File: config.mk
export PLATFORM = ihp-sg13g2
export DESIGN_NAME = riscv_wb
export DESIGN_NICKNAME = d
export VERILOG_FILES = /design/src/rtl/riscv_wb.sv
export SDC_FILE = /design/constraint.sdc
export NUM_CORES = 1
export LEC_CHECK = 0
export ABC_AREA = 0
export BUFFER_PORTS_ARGS = -buffer_cell sg13g2_buf_2
export CAP_MARGIN = 20
export CORE_ASPECT_RATIO = 0.8
export CORE_MARGIN = 30
export CORE_UTILIZATION = 53
export CTS_BUF_LIST = sg13g2_buf_16
export CTS_CLUSTER_DIAMETER = 50
export CTS_CLUSTER_SIZE = 5
export DETAILED_ROUTE_END_ITERATION = 8
export PLACE_DENSITY = 0.84
export SYNTH_ARGS = -nofsm -noshare
export SYNTH_HDL_FRONTEND = slang
export SYNTH_SLANG_ARGS = --single-unit
File: constraint.sdc
create_clock -name clk -period 3.65 [get_ports clk]
set_clock_uncertainty 0.2 [all_clocks]
set_input_delay 0.5475 -clock clk [delete_from_list [all_inputs] [get_ports clk]]
set_output_delay 0.5475 -clock clk [all_outputs]
set_load 0.1 [all_outputs]
File: src/rtl/riscv_wb.sv
// riscv_wb: RISC-V writeback stage and register scoreboard.
//   Formats load data at enqueue, buffers results in a 2-entry FIFO and
//   drives a registered register-file write port. Tracks per-register busy bits.
// Latency: a result accepted at edge N (FIFO empty, wb_ready high) writes back after edge N+1.
// Backpressure: in_ready = (count != 2), with no pass-through when full; dequeue gated by wb_ready.
// Ports:
//   issue_valid/issue_rd            - decode issue, sets busy[issue_rd]
//   in_valid/in_ready/in_*          - result handshake from execute/memory
//   wb_ready/wb_en/wb_rd/wb_data    - register-file write port (outputs registered)
//   exc                             - one-cycle pulse when a faulted entry retires
//   busy                            - scoreboard bitmap; retired - committed write count
module riscv_wb #(
  parameter int XLEN = 32,
  parameter int REGA = 5
) (
  input  logic                 clk,
  input  logic                 rst_n,
  input  logic                 issue_valid,
  input  logic [REGA-1:0]      issue_rd,
  input  logic                 in_valid,
  output logic                 in_ready,
  input  logic [REGA-1:0]      in_rd,
  input  logic [XLEN-1:0]      in_result,
  input  logic                 in_is_load,
  input  logic [2:0]           in_funct3,
  input  logic [1:0]           in_addr_lo,
  input  logic                 wb_ready,
  output logic                 wb_en,
  output logic [REGA-1:0]      wb_rd,
  output logic [XLEN-1:0]      wb_data,
  output logic                 exc,
  output logic [2**REGA-1:0]   busy,
  output logic [XLEN-1:0]      retired
);

  localparam int NREG = 2**REGA;

  // FIFO storage and control
  logic [REGA-1:0] r_fifo_rd    [0:1];
  logic [XLEN-1:0] r_fifo_data  [0:1];
  logic            r_fifo_fault [0:1];
  logic            r_wptr;
  logic            r_rptr;
  logic [1:0]      r_count;

  // Registered outputs
  logic            r_wb_en;
  logic [REGA-1:0] r_wb_rd;
  logic [XLEN-1:0] r_wb_data;
  logic            r_exc;
  logic [NREG-1:0] r_busy;
  logic [XLEN-1:0] r_retired;

  logic            w_enq;
  logic            w_deq;
  logic [7:0]      w_byte;
  logic [15:0]     w_half;
  logic [XLEN-1:0] w_fmt_data;
  logic            w_fmt_fault;
  logic [REGA-1:0] w_head_rd;
  logic            w_head_fault;
  logic            w_head_writes;
  logic [NREG-1:0] w_busy_set;
  logic [NREG-1:0] w_busy_clr;
  logic [NREG-1:0] w_busy_next;

  assign in_ready = (r_count != 2'd2);
  assign w_enq    = in_valid && in_ready;
  assign w_deq    = (r_count != 2'd0) && wb_ready;

  assign w_head_rd     = r_fifo_rd[r_rptr];
  assign w_head_fault  = r_fifo_fault[r_rptr];
  // Faulted entries and x0 retire without a register write.
  assign w_head_writes = (w_head_rd != '0) && !w_head_fault;

  // Byte and halfword lanes selected by the low address bits.
  always_comb begin
    w_byte = in_result[7:0];
    case (in_addr_lo)
      2'd0:    w_byte = in_result[7:0];
      2'd1:    w_byte = in_result[15:8];
      2'd2:    w_byte = in_result[23:16];
      default: w_byte = in_result[31:24];
    endcase
    w_half = in_addr_lo[1] ? in_result[31:16] : in_result[15:0];
  end

  // Load formatting and alignment fault detection at enqueue.
  always_comb begin
    w_fmt_data  = in_result;
    w_fmt_fault = 1'b0;
    if (in_is_load) begin
      case (in_funct3)
        3'b000: w_fmt_data = {{(XLEN-8){w_byte[7]}}, w_byte};
        3'b100: w_fmt_data = {{(XLEN-8){1'b0}}, w_byte};
        3'b001: begin
          w_fmt_data  = {{(XLEN-16){w_half[15]}}, w_half};
          w_fmt_fault = in_addr_lo[0];
        end
        3'b101: begin
          w_fmt_data  = {{(XLEN-16){1'b0}}, w_half};
          w_fmt_fault = in_addr_lo[0];
        end
        3'b010: w_fmt_fault = (in_addr_lo != 2'd0);
        default: w_fmt_fault = 1'b1;
      endcase
    end
  end

  // Scoreboard: clear on retirement, then set on issue so a same-edge
  // issue to the retiring register keeps it busy. x0 is never busy.
  always_comb begin
    w_busy_set = '0;
    w_busy_clr = '0;
    if (issue_valid && (issue_rd != '0)) w_busy_set = NREG'(1) << issue_rd;
    if (w_deq)                           w_busy_clr = NREG'(1) << w_head_rd;
    w_busy_next    = (r_busy & ~w_busy_clr) | w_busy_set;
    w_busy_next[0] = 1'b0;
  end

  // FIFO pointers, count and storage
  always_ff @(posedge clk or negedge rst_n) begin
    if (!rst_n) begin
      r_wptr          <= 1'b0;
      r_rptr          <= 1'b0;
      r_count         <= 2'd0;
      r_fifo_rd[0]    <= '0;
      r_fifo_rd[1]    <= '0;
      r_fifo_data[0]  <= '0;
      r_fifo_data[1]  <= '0;
      r_fifo_fault[0] <= 1'b0;
      r_fifo_fault[1] <= 1'b0;
    end else begin
      if (w_enq) begin
        r_fifo_rd[r_wptr]    <= in_rd;
        r_fifo_data[r_wptr]  <= w_fmt_data;
        r_fifo_fault[r_wptr] <= w_fmt_fault;
        r_wptr               <= ~r_wptr;
      end
      if (w_deq) r_rptr <= ~r_rptr;
      case ({w_enq, w_deq})
        2'b10:   r_count <= r_count + 2'd1;
        2'b01:   r_count <= r_count - 2'd1;
        default: r_count <= r_count;
      endcase
    end
  end

  // Retirement: registered write port, exception pulse, scoreboard, counter
  always_ff @(posedge clk or negedge rst_n) begin
    if (!rst_n) begin
      r_wb_en   <= 1'b0;
      r_wb_rd   <= '0;
      r_wb_data <= '0;
      r_exc     <= 1'b0;
      r_busy    <= '0;
      r_retired <= '0;
    end else begin
      r_busy <= w_busy_next;
      if (w_deq) begin
        r_wb_rd   <= w_head_rd;
        r_wb_data <= r_fifo_data[r_rptr];
        r_wb_en   <= w_head_writes;
        r_exc     <= w_head_fault;
        if (w_head_writes) r_retired <= r_retired + XLEN'(1);
      end else begin
        r_wb_en <= 1'b0;
        r_exc   <= 1'b0;
      end
    end
  end

  assign wb_en   = r_wb_en;
  assign wb_rd   = r_wb_rd;
  assign wb_data = r_wb_data;
  assign exc     = r_exc;
  assign busy    = r_busy;
  assign retired = r_retired;

endmodule

==> impl_metrics.yaml, run 1 <==
detailed_routing:
  drt-pass1-iter-count: 4
  antenna_nets_post_route: 0
  route.detailed.wl_per_inst_um: 31.6
  metal3WireLength_mm: 15.2
  via_count: 7235
  routedLengthmetal2_mm: 18.8
  total_routed_wirelength_mm: 35.3
  post_drt_via_cell_ratio: 6.47
  drc_viols: 0
  dr_wl_metal4_mm: 1.37
  initialDrtViolationCount: 483
hold_path:
  worst_hold_endpoint: "wb_data[8]"
  worst_hold_path_type: "flop to flop"
  startpoint_of_the_worst_hold_path: "wb_data[8]"
  hold-path-cell-count: 2
floorplanning:
  rows: 40
  tapcell.inserted: 0
  dieHeight_um: 215
  floorplan.die_area_um2: 54600
  die-width_um: 254
  design.portCount: 157
  core_area_um2: 29200
  effective_utilization_at_floorplan_pct: 54.5
pwr:
  leakagePower_nw: 760
  pwr-share-seq_pct: 42.4
  power_switching_share_pct: 33.0
  internal_power_mw: 6.48
  p_switching_mw: 3.19
  ir_drop_v: 0.00632
  power_frac_comb_pct: 29.9
  pwr-share-clk_pct: 27.7
  power-per-cell-area_nw_per_um2: 490
clock_network:
  cts-htree-levels: 5
  numCtsBuffers: 49
  postCtsResizedCells: 0
  cts.repair_timing.setup_buffer_count: 0
  clock-sinks: 182
  insertion_delay_ns: 0.28
  cts.clk_slew.worst_paths_ns: 0.02
  maximum_count_of_clock_buffers_along_a_single_path: 3
  cts-root-buf: "sg13g2_buf_16"
  cts_hold_repair.buffers: 0
  tritoncts_clock_tree: "built"
synth:
  postSynthAreaPerCell_um2: 18.2
  postSynthRegisterBits: 182
  synth_cell_types: 36
  synth-seq-area-share_pct: 55.9
  synthesis.nets: 929
  netlist_area_um2: 15900
  post_synth_inst_count: 876
  yosys_warnings: 1
timing:
  setup-tns-final_ns: 0
  slew_violations: 0
  tcrit_tclk_final_pct: 58.3
  timing.fmax_ghz: 0.470
  number_of_max_fanout_violations_in_the_final_report: 1
  worst_pin_slew_ns: 0.637
  slew_headroom_pct: 74.6
  layout_setup_ws_ns: 1.52
  hold_violations: 0
  setup_violations: 0
  final_worst_path_period_need_ns: 2.13
  rsz_0062_raised_after_global_routing: "no"
status:
  violated_checks: "fanout limit"
  outcome: "finished, violations left"
setup_path:
  rrSetupSlack_ns: 1.52
  start_kind: "flop"
  critPathRequiredTime_ns: 3.60
  worst_ep_arrival_ns: 2.08
  critical_path_peak_fanout: 8
  worstSetupPathType: "flop to flop"
  worstRegToRegCells: 6
  worst_r2r_endpoint: "retired[27]"
  reg2reg_from: "retired[5]"
  worst_setup_path_startpoint: "retired[5]"
  setup.worst_path.end_class: "flop"
cells_and_area:
  nFillCells: 1322
  antenna_fix_cells: 0
  total_area_of_multi_input_combinational_cells_um2: 6310
  final_nets: 1163
  syn_to_final_growth_pct: 23.8
  layout.area.seq_um2: 8920
  drive_above_1_share_pct: 20.3
grt:
  grt_first_pass_wirelength_mm: 52.5
  pin_count_of_the_biggest_net_entering_global_routing: 17
  grt-ovfl-total: 0
  via_count_of_the_first_global_routing_pass: 7309
  antenna_found_initial: 0
  global_route.usage.total_pct: 8.33
place:
  placement.io_buffers: 155
  hpwlAfterDp_mm: 27.4
  gp_congestion: 0.518
  post-place-ws_ns: 1.24
flow_run:
  timing.max_cap.violations: 0
## logic make-up after synthesis
| kind of cell | Yosys count | share of synthesized area (%) |
|---|---|---|
| mux | 51 | 6.44 |
| xor+xnor | 34 | 3.10 |
| flops | 182 | 55.9 |
| simple gates | 319 | 18.4 |
| compound gates | 198 | 11.7 |
| other cells | 1 | 0.0455 |
| buf+inv | 91 | 4.44 |
## power by group through the flow
stage	Clock, mW	Combinational, mW	Sequential, mW
2_1_floorplan	0	0.978	5.27
6_report	2.68	2.89	4.09
4_1_cts	2.69	2.90	4.10
3_5_place_dp	0	2.88	4.11
5_1_grt	2.77	3.06	4.15
3_3_place_gp	0	2.83	4.09
## layer usage
layer / GRT usage [%] / share of wire (%)
Metal4: 0.265 / 3.9
Metal2: 20.9 / 53
Metal3: 13.1 / 43
Metal5: 0 / 0.057
## registers in the layout, indices dropped and copies added, names as in the netlist, 2 cells and up
signal,cells
r_count,2
r_fifo_data,64
r_fifo_fault,2
wb_data,32
busy,31
wb_rd,5
r_fifo_rd,10
retired,32
## final cells by class
cell class	count	area share (%)
clock buffers	49	11.3
clock inverters	10	0.276
inverters	27	0.745
multi-input cells	602	32.0
flip-flops and latches	182	45.2
tie cells	1	0.0368
repair buffers	247	10.5
## per-stage QoR
stage / cells / util, % / hold slack [ns] / instance area [um^2] / power [mW]
finish: 1118 / 67.5 / 0.0768 / 19700 / 9.67
floorplan: 876 / - / 0.0605 / 15900 / 6.25
global placement: 1059 / 59.7 / 0.0703 / 17500 / 6.91
detailed placement: 1059 / 59.7 / 0.0689 / 17500 / 6.98
CTS: 1118 / 67.5 / 0.0807 / 19700 / 9.69
global route: 1118 / 67.5 / 0.0942 / 19700 / 9.99
## worst max-delay path, cell delays in order (launching register included)
cell and delay (ns):
sg13g2_dfrbpq_1 0.23, sg13g2_nand4_1 0.41, sg13g2_nor2_2 0.12, sg13g2_nand4_1 0.40
sg13g2_buf_1 0.26, sg13g2_nor4_1 0.23, sg13g2_xor2_1 0.16
## cells in the final DEF (no fill, tap or decap), types with 41 or more instances in the layout
cell type,n
sg13g2_o21ai_1,122
sg13g2_buf_1,92
sg13g2_a21oi_1,56
sg13g2_dfrbpq_1,182
sg13g2_nand2_1,101
sg13g2_buf_16,49
sg13g2_mux2_1,45
sg13g2_nor2b_1,41
sg13g2_buf_2,155
sg13g2_nand3_1,79
## worst max-delay path by stage
stage	end	slack (ns)	cells after the start
2_1_floorplan	retired[28]	1.87	8
3_3_place_gp	retired[31]	1.34	7
3_5_place_dp	retired[9]	1.24	8
4_1_cts	retired[27]	1.49	6
5_1_grt	retired[27]	1.32	6
6_report	retired[27]	1.52	6
## synth_stat cells, drive strengths merged
| cell | n | area, um^2 |
|---|---|---|
| buf | 64 | 561 |
| nand3b | 8 | 102 |
| nor2b | 42 | 385 |
| nand2 | 103 | 755 |
| a21oi | 57 | 523 |
| xor2 | 20 | 290 |
| and2 | 2 | 18.1 |
| or3 | 1 | 12.7 |
| inv | 27 | 147 |
| and3 | 1 | 12.7 |
| mux4 | 5 | 191 |
| a21o | 3 | 38.1 |
| nand3 | 79 | 717 |
| xnor2 | 14 | 203 |
| mux2 | 46 | 836 |
| nor3 | 14 | 149 |
| dfrbpq | 182 | 8920 |
| nor4 | 19 | 337 |
| nand4 | 10 | 109 |
| nand2b | 11 | 99.8 |
| a22oi | 11 | 119 |
| a221oi | 5 | 72.6 |
| o21ai | 122 | 1110 |
| nor2 | 22 | 171 |
| or2 | 7 | 63.5 |
| tielo | 1 | 7.26 |
Note: power is estimated with default switching activity, not from simulation.
==> inputs of run 2 (changes only) <==
==> constraint.sdc (replaced) <==
create_clock -name clk -period 2.1 [get_ports clk]
set_clock_uncertainty 0.2 [all_clocks]
set_input_delay 0.315 -clock clk [delete_from_list [all_inputs] [get_ports clk]]
set_output_delay 0.315 -clock clk [all_outputs]
set_load 0.1 [all_outputs]
==> run 2 against run 1 <==
The flow still finishes with violations (fanout limit). Die area did not move. First-iteration DRC count rose by 0.62%. Count of clock-buffer cells in the layout unchanged. Power increased by 74%. Non-clock buffer count rose by 18. Sequential cell count did not move. Worst hold slack worse by 0.059 ns. Global-route usage down 0.072 points. Largest cell class unchanged. Largest power group unchanged.
==> impl_metrics.yaml, run 2 (same netlist as run 1, synthesis figures left out) <==
status:
  outcome: "finished, violations left"
  violated_checks: "fanout limit"
floorplanning:
  design.portCount: 157
  effective_utilization_at_floorplan_pct: 54.5
  dieHeight_um: 215
  rows: 40
  floorplan.die_area_um2: 54600
  die-width_um: 254
  tapcell.inserted: 0
  core_area_um2: 29200
cells_and_area:
  syn_to_final_growth_pct: 25.0
  layout.cells.most_common_list: "182 x sg13g2_dfrbpq_1, 166 x sg13g2_buf_2, 122 x sg13g2_o21ai_1, 101 x sg13g2_nand2_1, 93 x sg13g2_buf_1"
  largest_register_ff_count: 64
  antenna_fix_cells: 0
  final_nets: 1181
  layout_commonest_cell: "sg13g2_dfrbpq_1"
  registers.top_by_ff_count: "r_fifo_data"
  drive_above_1_share_pct: 21.4
  fin_area_um2: 19900
pwr:
  pwr-share-seq_pct: 42.3
  power-per-cell-area_nw_per_um2: 845
  p_switching_mw: 5.55
  pwr-share-clk_pct: 27.8
  power_frac_comb_pct: 29.9
  power_switching_share_pct: 33.0
  ir_drop_v: 0.0102
  internal_power_mw: 11.3
  leakagePower_nw: 751
timing:
  number_of_max_fanout_violations_in_the_final_report: 1
  tcrit_tclk_final_pct: 92.9
  setup-tns-final_ns: 0
  timing.fmax_ghz: 0.513
  slew_headroom_pct: 80.2
  fin_hold_ws_ns: 0.0178
  hold_violations: 0
  rsz_0062_raised_after_global_routing: "no"
  slew_violations: 0
  setup_violations: 0
  worst_pin_slew_ns: 0.497
  final_worst_path_period_need_ns: 1.95
grt:
  globalRoutemetal4Util_pct: 0
  pin_count_of_the_biggest_net_entering_global_routing: 17
  antenna_found_initial: 0
  grt_most_used_layer: "Metal2"
  via_count_of_the_first_global_routing_pass: 7300
  grt-ovfl-total: 0
  grtUsagemetal3_pct: 13.0
  grt_first_pass_wirelength_mm: 52.1
  gr-usage-metal2_pct: 20.9
  global_route.usage.total_pct: 8.25
hold_path:
  worst_hold_path_type: "primary input to flop"
  worst_hold_endpoint: "r_fifo_rd[5]"
  startpoint_of_the_worst_hold_path: "in_rd[0]"
  hold-path-cell-count: 3
clock_network:
  cts.clk_slew.worst_paths_ns: 0.02
  maximum_count_of_clock_buffers_along_a_single_path: 3
  insertion_delay_ns: 0.29
  cts-htree-levels: 5
  postCtsResizedCells: 0
  tritoncts_clock_tree: "built"
  clock-sinks: 182
  numCtsBuffers: 49
  cts-root-buf: "sg13g2_buf_16"
setup_path:
  timing.critical_path.slowest_cell_delay_ns: 0.35
  critPathRequiredTime_ns: 2.06
  worstSetupPathType: "primary input to flop"
  worst_r2r_endpoint: "retired[21]"
  timing.critical_path.cells: "dlygate4sd3_1 > buf_2 > o21ai_1 > nor4_2 > o21ai_1 > buf_2 > nor4_2 > xor2_1"
  worstRegToRegCells: 6
  setup.worst_path.end_class: "flop"
  start_kind: "primary input"
  worst_ep_arrival_ns: 1.91
  rrSetupSlack_ns: 0.30
  timing.critical_path.slowest_stage_cell: "sg13g2_dlygate4sd3_1"
  reg2reg_from: "r_rptr"
  critical_path_peak_fanout: 7
detailed_routing:
  total_routed_wirelength_mm: 35.1
  drc_viols: 0
  route.detailed.wl_per_inst_um: 30.9
  initialDrtViolationCount: 486
  post_drt_via_cell_ratio: 6.36
  via_count: 7220
  drt-pass1-iter-count: 5
  antenna_nets_post_route: 0
place:
  placement.io_buffers: 155
  hpwlAfterDp_mm: 27.2
  postPlaceCellArea_um2: 17600
  gp_congestion: 0.518
flow_run:
  timing.max_cap.violations: 0
==> run 2: layout make-up <==
class                      count  area (um^2)
tie                            1         7.26
inverter                      27          147
sequential                   182         8920
timing repair buffer         265         2270
fill                        1307         9320
clock buffer                  49         2220
clock inverter                10         54.4
multi-input combinational    602         6310
==> run 2: metal layers <==
metal	wire length (um)	vias up	part of all wire, %
Metal1	-	3714	-
Metal2	19100	3330	54
Metal3	15200	172	43
Metal4	823	4	2.3
Metal5	15	-	0.043
==> run 2: through the flow <==
step / setup slack (ns) / std cells / util (%) / power (mW)
finish: 0.150 / 1136 / 68.1 / 16.8
global route: 0.0918 / 1136 / 68.1 / 17.4
CTS: 0.123 / 1133 / 68.0 / 16.9
detailed placement: 0.174 / 1073 / 60.2 / 12.2
global placement: 0.234 / 1073 / 60.2 / 12.0
floorplan: 0.316 / 876 / - / 10.9
==> run 2: power groups by stage <==
stage               Clock, mW  Combinational, mW  Sequential, mW
floorplan                   0               1.70            9.16
global placement            0               4.95            7.10
detailed placement          0               5.03            7.14
CTS                      4.69               5.06            7.12
global route             4.83               5.35            7.22
finish                   4.68               5.03            7.12
==> run 2: worst max path at each step <==
stage	slack, ns	from	end	depth (start not counted)
2_1_floorplan	0.32	retired[6]	retired[28]	8
3_3_place_gp	0.23	wb_ready	retired[18]	7
3_5_place_dp	0.17	wb_ready	retired[18]	7
4_1_cts	0.12	wb_ready	retired[18]	8
5_1_grt	0.09	wb_ready	busy[6]	8
6_report	0.15	wb_ready	retired[29]	8
==> run 2: critical path, delay by kind of cell <==
family	cells	cell delay, ns
compound gates	2	0.49
simple gates	2	0.35
xor+xnor	1	0.13
buf+inv	3	0.63
==> run 2: timing repair <==
| action | CTS | global route |
|---|---|---|
| hold buffers | 1 | 0 |
| setup endpoints to repair | 0 | 1 |
| endpoints found under the hold margin | 1 | 0 |
| setup buffers | 0 | 3 |
==> inputs of run 3 (changes only) <==
==> config.mk (replaced) <==
export PLATFORM = ihp-sg13g2
export DESIGN_NAME = riscv_wb
export DESIGN_NICKNAME = d
export VERILOG_FILES = /design/src/rtl/riscv_wb.sv
export SDC_FILE = /design/constraint.sdc
export NUM_CORES = 1
export LEC_CHECK = 0
export ABC_AREA = 0
export BUFFER_PORTS_ARGS = -buffer_cell sg13g2_buf_4
export CAP_MARGIN = 20
export CORE_ASPECT_RATIO = 0.8
export CORE_MARGIN = 30
export CORE_UTILIZATION = 35
export CTS_BUF_LIST = sg13g2_buf_16
export CTS_CLUSTER_DIAMETER = 50
export CTS_CLUSTER_SIZE = 5
export DETAILED_ROUTE_END_ITERATION = 8
export PLACE_DENSITY = 0.61
export SYNTH_ARGS = -nofsm -noshare
export SYNTH_HDL_FRONTEND = slang
export SYNTH_SLANG_ARGS = --single-unit
==> run 3 against run 2 <==
The flow still finishes with violations (fanout limit). Routed wire length increased by 7.4%. Register-to-register slack improved by 0.07 ns. Clock power increased by 1%. Worst hold slack better by 0.0096 ns. Cell count is 0.53% higher. Global-route usage shrank 1.7 points. Die area increased by 37%. Utilization decreased by 22 points. Critical path depth is the same.
==> impl_metrics.yaml, run 3 (same netlist as run 1, synthesis figures left out) <==
status:
  outcome: "finished, violations left"
  violated_checks: "fanout limit"
pwr:
  pwr-share-clk_pct: 27.5
  power_switching_share_pct: 32.5
  power_frac_comb_pct: 31.0
  ir_drop_v: 0.0192
  leakagePower_nw: 1680
  power.total_mw: 17.2
  p_switching_mw: 5.58
  power-per-cell-area_nw_per_um2: 824
  pwr-share-seq_pct: 41.5
  internal_power_mw: 11.6
grt:
  antenna_found_initial: 0
  grt_most_used_layer: "Metal2"
  grt-ovfl-total: 0
  via_count_of_the_first_global_routing_pass: 7472
  pin_count_of_the_biggest_net_entering_global_routing: 17
  global_route.usage.total_pct: 6.60
  gr-usage-metal2_pct: 15.3
  globalRoutemetal4Util_pct: 0
  grtUsagemetal3_pct: 11.5
  grt_first_pass_wirelength_mm: 56.0
place:
  gp_congestion: 0.522
  postPlaceCellArea_um2: 18500
  dp.cells: 1076
  placement.io_buffers: 155
  hpwlAfterDp_mm: 29.9
setup_path:
  start_kind: "primary input"
  reg2reg_from: "r_rptr"
  timing.critical_path.cells: "dlygate4sd3_1 > buf_4 > o21ai_1 > nor4_2 > o21ai_1 > buf_1 > nor4_2 > xor2_1"
  critPathRequiredTime_ns: 2.07
  timing.critical_path.slowest_stage_cell: "sg13g2_dlygate4sd3_1"
  cp_num_buf_inv: 3
  setup.worst_path.end_class: "flop"
  timing.critical_path.slowest_cell_delay_ns: 0.36
  worst_ep_arrival_ns: 1.86
  worstSetupPathType: "primary input to flop"
  worst_setup_path_startpoint: "wb_ready"
  critical_path_peak_fanout: 8
  gate_family_responsible_for_the_most_delay_along_the_worst_path: "buffers and inverters"
timing:
  setup_violations: 0
  slew_violations: 0
  timing.fmax_ghz: 0.528
  slew_headroom_pct: 78.6
  rsz_0062_raised_after_global_routing: "no"
  number_of_max_fanout_violations_in_the_final_report: 1
  final_worst_path_period_need_ns: 1.89
  tcrit_tclk_final_pct: 90.1
  setup-tns-final_ns: 0
  worst_pin_slew_ns: 0.536
  hold_violations: 0
flow_run:
  timing.max_cap.violations: 0
cells_and_area:
  final_nets: 1187
  largest_register_ff_count: 64
  drive_above_1_share_pct: 20.8
  registers.top_by_ff_count: "r_fifo_data"
  layout_commonest_cell: "sg13g2_dfrbpq_1"
  final-instance-count-excl-fill: 1142
  fin_area_um2: 20900
  layout.core_utilization_pct: 46.3
  syn_to_final_growth_pct: 30.8
  antenna_fix_cells: 0
  nFillCells: 2591
  layout.cells.most_common_list: "182 x sg13g2_dfrbpq_1, 156 x sg13g2_buf_4, 122 x sg13g2_o21ai_1, 101 x sg13g2_nand2_1, 99 x sg13g2_buf_1"
hold_path:
  startpoint_of_the_worst_hold_path: "in_rd[3]"
  worst_hold_path_type: "primary input to flop"
detailed_routing:
  route.detailed.wl_per_inst_um: 33.0
  dr_wl_metal4_um: 518
  drt-pass1-iter-count: 4
  drc_viols: 0
  routedLengthmetal2_mm: 19.3
  post_drt_via_cell_ratio: 6.16
  initialDrtViolationCount: 250
  via_count: 7040
  metal3WireLength_mm: 17.9
  total_routed_wirelength_mm: 37.7
  antenna_nets_post_route: 0
clock_network:
  cts-root-buf: "sg13g2_buf_16"
  cts-htree-levels: 5
  insertion_delay_ns: 0.29
  cts.repair_timing.setup_buffer_count: 0
  tritoncts_clock_tree: "built"
  maximum_count_of_clock_buffers_along_a_single_path: 3
  cts_hold_repair.buffers: 4
  postCtsResizedCells: 0
  cts.clk_slew.worst_paths_ns: 0.02
  clock-sinks: 182
  numCtsBuffers: 49
floorplanning:
  tapcell.inserted: 0
  dieHeight_um: 251
  core_area_um2: 45000
  design.portCount: 157
  effective_utilization_at_floorplan_pct: 35.4
  floorplan.die_area_um2: 74900
  die-width_um: 299
  rows: 50
-- run 3: path summary, 6_finish.rpt --
path	end	slack, ns	cells after the start
worst max-delay path	retired[28]	0.21	8
worst min-delay path	r_fifo_rd[3]	0.03	2
worst max register to register	retired[6]	0.37	7
worst min register to register	retired[31]	0.08	1
max in group asynchronous	busy[23]	1.01	4
min in group asynchronous	r_fifo_data[17]	0.06	1
-- run 3: layout make-up --
type | instances | area, um^2 | share of cell area (%)
Clock buffer | 49 | 2220 | 10.7
Sequential cell | 182 | 8920 | 42.8
Clock inverter | 10 | 54.4 | 0.261
Tie cell | 1 | 7.26 | 0.0348
Inverter | 27 | 147 | 0.705
Timing Repair Buffer | 271 | 3190 | 15.3
Multi-Input combinational cell | 602 | 6310 | 30.3
-- run 3: worst reg2reg max path, delay by kind of cell (launching register included) --
| kind | cells | stage delay (ns) |
|---|---|---|
| xor+xnor | 1 | 0.09 |
| compound gates | 2 | 0.57 |
| buf+inv | 2 | 0.33 |
| simple gates | 2 | 0.19 |
| flops | 1 | 0.24 |
-- run 3: metal layers --
layer / vias up / share of wire (%)
Metal5: - / 0
Metal4: 0 / 1.4
Metal3: 90 / 47
Metal2: 3220 / 51
Metal1: 3730 / -
-- run 3: power groups by stage --
stage | Clock (mW) | Combinational, mW | Sequential (mW)
2_1_floorplan | 0 | 1.70 | 9.16
3_3_place_gp | 0 | 5.35 | 7.17
3_5_place_dp | 0 | 5.39 | 7.17
4_1_cts | 4.78 | 5.41 | 7.15
5_1_grt | 4.93 | 5.69 | 7.25
6_report | 4.73 | 5.32 | 7.13
-- run 3: per-stage QoR --
step | hold WS [ns] | setup WS, ns
3_3_place_gp | 0.0731 | 0.317
4_1_cts | 0.000317 | 0.206
6_report | 0.0274 | 0.207
3_5_place_dp | 0.0769 | 0.281
5_1_grt | 0.000503 | 0.0649
2_1_floorplan | 0.0605 | 0.316
